==> config.mk <==
export PLATFORM = ihp-sg13g2
export DESIGN_NAME = fetch_icache_unit
export DESIGN_NICKNAME = d
export VERILOG_FILES = /design/src/rtl/fetch_icache_unit.sv
export SDC_FILE = /design/constraint.sdc
export NUM_CORES = 2
export LEC_CHECK = 0
export BUFFER_PORTS_ARGS = -buffer_cell sg13g2_buf_4
export CORE_MARGIN = 24
export CORE_UTILIZATION = 51
export DETAILED_ROUTE_END_ITERATION = 6
export HOLD_SLACK_MARGIN = 0.02
export PLACE_DENSITY = 0.77
export SETUP_SLACK_MARGIN = 0.15
export SLEW_MARGIN = 20
export SYNTH_ARGS = -nofsm -noshare
export SYNTH_HDL_FRONTEND = slang
export SYNTH_SLANG_ARGS = --single-unit
==> constraint.sdc <==
create_clock -name clk -period 2.2 [get_ports clk]
set_input_delay 0 -clock clk [delete_from_list [all_inputs] [get_ports clk]]
set_output_delay 0 -clock clk [all_outputs]
set_load 0.005 [all_outputs]
==> src/rtl/fetch_icache_unit.sv <==
// -----------------------------------------------------------------------------
// fetch_icache_unit
//
// Instruction-fetch stage with a direct-mapped, read-only instruction cache.
// The PC register is looked up combinationally each cycle. On a hit the cached
// word is presented and the PC advances (or is redirected or held). On a miss
// the whole line is refilled one word at a time from instruction memory, and
// then the lookup is retried.
//
// Address split (low to high):
//   [1:0]                   byte offset (ignored)
//   next log2(WORDS) bits   word offset within the line
//   next log2(LINES) bits   line index
//   remaining bits          tag
//
// Ports
//   clk          sole clock, rising edge
//   reset        synchronous, active-high reset
//   BranchTarget redirect address, bits [1:0] ignored
//   PcSrc        redirect request (wins over stall)
//   stall        downstream hold, keep current PC (ignored while refilling)
//   hit          current PC is resident in the cache (IDLE only)
//   valid        instruction is usable this cycle (same as hit)
//   instruction  fetched word, 0 when valid=0
//   nextPc       current PC + 4, wraps modulo 2^ADDR_W
//   memReq       refill word request to instruction memory
//   memAddr      word address being requested, 0 when memReq=0
//   memAck       memory returns memData for memAddr this cycle
//   memData      refill data, used only when memReq=1 and memAck=1
// -----------------------------------------------------------------------------
module fetch_icache_unit #(
  parameter int                ADDR_W   = 32,
  parameter int                LINES    = 16,
  parameter int                WORDS    = 4,
  parameter logic [ADDR_W-1:0] RESET_PC = '0
) (
  input  logic              clk,
  input  logic              reset,
  input  logic [ADDR_W-1:0] BranchTarget,
  input  logic              PcSrc,
  input  logic              stall,
  output logic              hit,
  output logic              valid,
  output logic [31:0]       instruction,
  output logic [ADDR_W-1:0] nextPc,
  output logic              memReq,
  output logic [ADDR_W-1:0] memAddr,
  input  logic              memAck,
  input  logic [31:0]       memData
);

  localparam int OFF_W   = $clog2(WORDS);
  localparam int IDX_W   = $clog2(LINES);
  localparam int OFF_LSB = 2;
  localparam int IDX_LSB = OFF_LSB + OFF_W;
  localparam int TAG_LSB = IDX_LSB + IDX_W;
  localparam int TAG_W   = ADDR_W - TAG_LSB;

  localparam logic [OFF_W-1:0] LAST_WORD = OFF_W'(WORDS - 1);

  localparam logic [0:0] ST_IDLE   = 1'b0;
  localparam logic [0:0] ST_REFILL = 1'b1;

  // ---------------------------------------------------------------------------
  // State
  // ---------------------------------------------------------------------------
  logic [ADDR_W-1:0] pc;
  logic [0:0]        state;

  logic [LINES-1:0]  line_valid;
  logic [TAG_W-1:0]  tag_mem  [LINES];
  logic [31:0]       data_mem [LINES*WORDS];

  // Line being refilled: its tag, index and the word currently requested.
  logic [TAG_W-1:0]  fill_tag;
  logic [IDX_W-1:0]  fill_idx;
  logic [OFF_W-1:0]  fill_cnt;

  // Redirect that arrived while refilling; applied when the refill completes.
  logic              pend_valid;
  logic [ADDR_W-1:0] pend_target;

  // ---------------------------------------------------------------------------
  // Address decode and lookup
  // ---------------------------------------------------------------------------
  logic [TAG_W-1:0]  pc_tag;
  logic [IDX_W-1:0]  pc_idx;
  logic [OFF_W-1:0]  pc_off;
  logic [ADDR_W-1:0] branch_pc;
  logic              lookup_hit;
  logic              refill_fire;
  logic              last_fire;
  logic              target_unused;

  assign pc_tag = pc[ADDR_W-1:TAG_LSB];
  assign pc_idx = pc[TAG_LSB-1:IDX_LSB];
  assign pc_off = pc[IDX_LSB-1:OFF_LSB];

  // Byte-offset bits of the branch target are dropped: fetch is word aligned.
  assign branch_pc     = {BranchTarget[ADDR_W-1:2], 2'b00};
  assign target_unused = ^BranchTarget[1:0];

  // A hit is only reported in IDLE, so nothing half-written is ever visible.
  assign lookup_hit = (state == ST_IDLE) && line_valid[pc_idx]
                      && (tag_mem[pc_idx] == pc_tag);

  // An acknowledge is only meaningful while a request is outstanding.
  assign refill_fire = (state == ST_REFILL) && memAck;
  assign last_fire   = refill_fire && (fill_cnt == LAST_WORD);

  // ---------------------------------------------------------------------------
  // Outputs
  // ---------------------------------------------------------------------------
  assign hit         = lookup_hit;
  assign valid       = lookup_hit;
  assign instruction = lookup_hit ? data_mem[{pc_idx, pc_off}] : 32'h0;
  assign nextPc      = pc + ADDR_W'(4);
  assign memReq      = (state == ST_REFILL);
  assign memAddr     = memReq ? {fill_tag, fill_idx, fill_cnt, 2'b00} : '0;

  // ---------------------------------------------------------------------------
  // Control: PC, FSM, valid bits, refill counter, pending redirect
  // ---------------------------------------------------------------------------
  // NOTE: every register below uses non-blocking assignment so that all reads
  // in this block see pre-edge values; a later assignment in the same block
  // (e.g. pend_valid on the final ack) overrides an earlier one.
  always_ff @(posedge clk) begin
    if (reset) begin
      pc          <= RESET_PC;
      state       <= ST_IDLE;
      line_valid  <= '0;
      fill_tag    <= '0;
      fill_idx    <= '0;
      fill_cnt    <= '0;
      pend_valid  <= 1'b0;
      pend_target <= '0;
    end else begin
      case (state)
        ST_IDLE: begin
          if (lookup_hit) begin
            if (PcSrc) begin
              pc <= branch_pc;
            end else if (!stall) begin
              pc <= pc + ADDR_W'(4);
            end
          end else if (PcSrc) begin
            // Abandon the missing line without fetching it.
            pc <= branch_pc;
          end else begin
            state    <= ST_REFILL;
            fill_tag <= pc_tag;
            fill_idx <= pc_idx;
            fill_cnt <= '0;
            // Evict now: the line stays invalid until its last word lands.
            line_valid[pc_idx] <= 1'b0;
          end
        end

        ST_REFILL: begin
          // Last redirect seen during the refill wins.
          if (PcSrc) begin
            pend_valid  <= 1'b1;
            pend_target <= branch_pc;
          end
          if (refill_fire) begin
            fill_cnt <= fill_cnt + 1'b1;
          end
          if (last_fire) begin
            line_valid[fill_idx] <= 1'b1;
            state                <= ST_IDLE;
            pend_valid           <= 1'b0;
            if (PcSrc) begin
              pc <= branch_pc;
            end else if (pend_valid) begin
              pc <= pend_target;
            end
          end
        end

        default: state <= ST_IDLE;
      endcase
    end
  end

  // ---------------------------------------------------------------------------
  // Tag and data arrays
  // ---------------------------------------------------------------------------
  // NOTE: the arrays carry no reset; their contents are never observed until
  // the matching valid bit is set, which only happens after a full refill.
  always_ff @(posedge clk) begin
    if (!reset && refill_fire) begin
      data_mem[{fill_idx, fill_cnt}] <= memData;
    end
    if (!reset && last_fire) begin
      tag_mem[fill_idx] <= fill_tag;
    end
  end

endmodule
==> Word level (Yosys, flattened, before mapping) <==
Memory sizes are Yosys's and may differ from the RTL's. A register that Yosys moved wholly into a read port is not among the register bits.
Cells that the tools add are included.
{ "word_totals": {"output_inout_bits": 99, "mem_count": 2, "in_bits": 69, "reg_bits": 110, "elab_cells": 85, "ram_bits": 2432} }
{ "memory_table": {"columns": ["name", "words", "word_bits", "read_ports", "rd_ports_with_merged_regs", "write_ports", "line", "source"], "rows": [
  ["data_mem", 64, 32, 1, 1, 1, "72", "logic [31:0] data_mem [LINES*WORDS];"],
  ["tag_mem", 16, 24, 1, 1, 1, "71", "logic [TAG_W-1:0] tag_mem [LINES];"]
]} }
{ "classes": {"n_eq_ne": 9, "n_bitwise": 6, "n_mux": 38, "addsub": 2, "n_lt_le_gt_ge": 4, "n_reduce_logical": 16} }
{ "ops": {"columns": ["op", "count"], "rows": [
  ["$mux 32", 9],
  ["$pmux 32 s2", 1],
  ["$mux 16", 3],
  ["$add 32x3->32 const B", 1],
  ["$pmux 16 s2", 1],
  ["$eq 24x24->1", 1],
  ["$and 16x16->16", 1],
  ["$not 16->16", 1],
  ["$or 16x16->16", 1],
  ["$mux 1", 12],
  ["$mux 6", 2],
  ["$lt 4x5->1 const B", 2],
  ["$reduce_and 3->1", 3],
  ["$demux 1 s4", 2],
  ["$ge 4x1->1 const B", 2],
  ["$logic_and 1x1->1", 8],
  ["$mux 4", 2],
  ["$mux 2", 3],
  ["$ne 3x3->1 const B", 2],
  ["$bmux 1 s4", 1],
  ["$ne 2x1->1 const B", 2],
  ["$ne 2x2->1 const B", 2],
  ["$pmux 2 s2", 1],
  ["$reduce_and 2->1", 2],
  ["8 further kinds", 10]
]} }

==> Longest topological paths before layout <==
{ "logic_depth": {"ltp_word": 9, "mapped_depth": 18, "depth_no_buf": 10} }

==> Worst setup path after synthesis <==
OpenSTA, ideal clock, no wires.
{ "synth_path": {"path_kind": "register -> register", "start": "reg with a tool-made name", "end": "reg with a tool-made name", "stages_incl_launch_ff": 17, "path_slack_ps": 128, "t_required_ps": 2070, "n_path_buf": 7, "t_arrival_ps": 1942, "setup_time_ps": 130, "period_less_slack_ps": 2072, "cell_sequence": "dfrbpq_1 buf_8 buf_8 buf_4 nor4_1 nor4_1 mux2_1 nor4_1 and4_1 buf_1 and3_1 buf_8 a21o_2 buf_8 buf_8 nand3_1 a21oi_1"} }

==> results.md <==
* Largest net degree at the start of global routing at 17
* Result of the run: finished with violations
* Max-capacitance violation count at 0
* TritonCTS clock tree: done
* Clock skew after layout at 0.01884 ns
* Combinational fraction of design power at 0.060
* Endpoint arrival time on the critical path at 2.78 ns
* Area growth from synthesis to final layout at 23.65%
* Post-synth cell types at 39
* Final estimated routing congestion in global placement at 0.4940
* Internal power at 93.83 mW
* CP Cell Sequence: buf_4 > buf_8 > buf_16 > buf_4 > buf_8 > mux4_1 > mux2_1 > xnor2_1 > nor2_2 > buf_1 > nor4_2 > nand4_1 > nand2b_1 > buf_8 > buf_4 > buf_16 > buf_16 > nor2b_2 > buf_8
* Setup repair after global routing missed its margin: true
* Critical-path maximum fanout at 8
* CTS root buf: sg13g2_buf_16
* Violated checks: fanout limit, setup timing
* Routed wire length per instance at 42.10 µm
* Hold Crit Depth at 3
* CTS H-Tree Depth at 6
* Register share of total power at 0.575
* Die outline width at 698.3 µm
* Final Max Tran Viols at 0
* Element type at the critical path start: flip-flop
* CTS Buf Count at 400
* Headroom to the max-slew limit at 0.7345
* Type of element capturing the critical path: primary output
* Via count of the first global-routing pass at 78740
* Post-route fraction of the period consumed by the critical path at 1.265
* VDD IR-drop max at 15.66 mV
* Placed Cells at 10851
* Final instance count without filler cells at 11494
* Combined area of all synthesized cells at 215700 µm²
* Highest-count cells in the layout ignoring fill and taps: sg13g2_tiehi (2546), sg13g2_dfrbpq_1 (2529), sg13g2_mux2_1 (2522)
* Setup WS pre-CTS at -0.8901 ns
* Final core utilization at 0.6348
* Proportion of layout cells with a drive suffix above 1 at 0.1168
* Class of the tightest hold or removal check: in -> reg
* Total routing resource utilization after global routing at 0.1237
* Cell with the biggest individual delay on the critical path: sg13g2_dfrbpq_2
* Die outline height at 698.3 µm
* Fillers at 17956
* Number of input and output port buffers inserted at 161
* Relative contribution of the clock network to total power at 0.365
* Switching power at 17.27 mW
* Number of iterations in the first detailed-routing pass at 7
* Reg2Reg Setup Slack at -0.47 ns
* Setup violations, final at 117
* Final HPWL DP at 355300 µm
* Final min period at 2.783 ns
* Synth top area share at 0.5783
* Standby leakage power at 11750 nW
* Post-synthesis cell count at 7666
* Switching power as a share of total power at 0.1554
* Skew-Pair Late Insertion Delay at 0.47 ns
* Crit path largest cell delay at 0.23 ns
* Total area of multi-input combinational cells at 83070 µm²
* Cell with the most instances on the worst path: sg13g2_buf_8
* Setup total negative slack at -46.05 ns
* Endpoint of the worst register-to-register path: pc[30]$_SDFFE_PP0P_
* Tap cells at 0
* Mean area per synthesized cell at 28.13 µm²
* Placement Rows at 171
* Gr ovfl total at 0
* Required time reported for the critical path endpoint at 2.20 ns
* Most common cell after layout, fill and taps aside: sg13g2_tiehi
* Number of antenna violations at the first check in global routing at 10
* Area inside the core boundary at 420100 µm²
* Cell types with the largest area share after synthesis: sg13g2_dfrbpq_1 (58%), sg13g2_mux2_1 (21%), sg13g2_mux4_1 (13%)
* Measured slew at the worst slew-check pin at 0.6657 ns
* Maximum clock insertion buffer count at 4
* Total via count in the routed design at 73810
* Number of max-fanout violations in the final report at 2
* Via/cell ratio at 6.422
* Post-route worst setup slack at -0.5831 ns
* Antenna-violating nets left at 0
* Hold path endpoint: data_mem[4][2]$_DFFE_PP_
* Hold violation total from the final report at 0
* Cell type with the largest total area after synthesis: sg13g2_dfrbpq_1
* Synth warnings at 1
* Hold Startpoint: memData[2]
* Total clock sinks at 2546
* Initial core utilization at 0.5134
* Startpoint-to-endpoint class of the critical path: reg -> out
* Maximum achievable frequency at 359.3 MHz
* I/O Pins at 168
* Clock transition at the registers of the reported paths at 0.03 ns
* Post-synthesis sequential area ratio at 0.5783
* Cell Pwr Density at 416.6 nW/µm²
* Area occupied by registers at 124800 µm²
* Die area at 487600 µm²
* Wire length of the first global-routing pass at 688700 µm
* Worst r2r path cells at 19
* Nets@finish at 11558
* Post-route DRC at 0
* Detailed Route Iter0 Violations at 4398
* Sum of routed wire length over all layers at 483900 µm
* Post-synthesis register bit count at 2546
==> through the flow <==
| step | cell area (µm²) | hold WS, ns | power (mW) |
|---|---|---|---|
| floorplan | 234200 | 0.1058 | 68.94 |
| global placement | 243700 | 0.1779 | 70.39 |
| detailed placement | 243700 | 0.1824 | 70.48 |
| CTS | 265700 | 0.02147 | 110.7 |
| global route | 266700 | 0.02090 | 113.0 |
| finish | 266700 | 0.1971 | 111.1 |
==> synth_stat cells <==
library cell,count
sg13g2_dfrbpq_1,2546
sg13g2_mux2_1,2531
sg13g2_buf_1,795
sg13g2_mux4_1,756
sg13g2_nand2_1,144
sg13g2_buf_2,88
sg13g2_nor2_1,86
sg13g2_a21oi_1,82
sg13g2_nor2b_1,78
sg13g2_inv_1,59
sg13g2_nor3_1,57
sg13g2_nand3_1,52
sg13g2_and2_1,45
sg13g2_a22oi_1,35
sg13g2_xnor2_1,35
sg13g2_nand2b_1,32
sg13g2_nand3b_1,30
sg13g2_buf_8,29
sg13g2_o21ai_1,29
sg13g2_nor4_1,26
sg13g2_nand4_1,20
sg13g2_buf_4,18
sg13g2_or2_1,15
sg13g2_a221oi_1,14
sg13g2_and3_1,13
sg13g2_and4_1,13
sg13g2_buf_16,10
sg13g2_xor2_1,9
sg13g2_or4_1,4
sg13g2_a21o_1,3
sg13g2_a21oi_2,2
sg13g2_nor3_2,2
sg13g2_nor4_2,2
sg13g2_a21o_2,1
sg13g2_inv_2,1
sg13g2_nand2_2,1
sg13g2_or3_1,1
sg13g2_tiehi,1
sg13g2_tielo,1
==> sequential cells by signal (all words and copies together), names as in the netlist, named ones only <==
| register | count |
|---|---|
| data_mem | 2048 |
| fill_tag | 24 |
| line_valid | 16 |
| fill_cnt | 2 |
| pc | 30 |
| pend_valid | 1 |
| fill_idx | 4 |
| tag_mem | 384 |
| memReq | 1 |
| pend_target | 30 |
==> what timing repair did <==
item | in CTS | in global routing
setup buffers | 41 | 41
pin swaps | 41 | 40
gates resized for setup | 184 | 93
hold buffers | 147 | 7
endpoints found under the setup margin | 153 | 153
endpoints found under the hold margin | 1603 | 15
==> cells by family after synthesis <==
logic type,share of synthesized area
muxes,0.3465
DFF,0.5783
buffers and inverters,0.03846
and+or+nand+nor,0.02594
AOI/OAI and AO/OA,0.007751
xor gates and xnor gates,0.002961
other,0.00006730
==> power groups by stage <==
stage	Combinational, mW	Sequential, mW	Clock (mW)
finish	6.63	63.9	40.6
global route	7.00	63.9	42.1
CTS	6.42	63.9	40.4
detailed placement	6.11	64.4	0
global placement	6.06	64.3	0
floorplan	4.75	64.2	0
==> critical path: cells and delay by family (launching register included) <==
family | cells | cell delay, ns
AND/OR/NAND/NOR | 5 | 0.58
multiplexers | 2 | 0.28
XOR/XNOR | 1 | 0.22
buffers and inverters | 11 | 0.98
flip-flops | 1 | 0.23
==> layer usage <==
metal	up-vias	GRT usage	routed length, µm
Metal1	36162	-	-
Metal2	35824	0.3005	255200
Metal3	1777	0.1983	211900
Metal4	47	0.005512	16550
Metal5	-	0.0001033	369
==> layout make-up <==
type                    instances  area share
diodes                          3  0.00006124
clock buffers                 401     0.06821
multi-input cells            4118      0.3115
tie cells                    2550     0.06940
flip-flops and latches       2546      0.4678
repair buffers               1813     0.08163
inverters                      60    0.001259
clock inverters                 3  0.00008165
==> how the worst max path moves through the flow <==
stage	startpoint	to	slack [ns]
finish	flip-flop	instruction[12]	-0.58
global route	flip-flop	instruction[29]	-1.01
CTS	flip-flop	instruction[25]	-0.83
detailed placement	flip-flop	instruction[12]	-0.89
global placement	flip-flop	instruction[12]	-0.59
floorplan	flip-flop	flip-flop	0.15
Note: power is estimated with default switching activity, not from simulation.
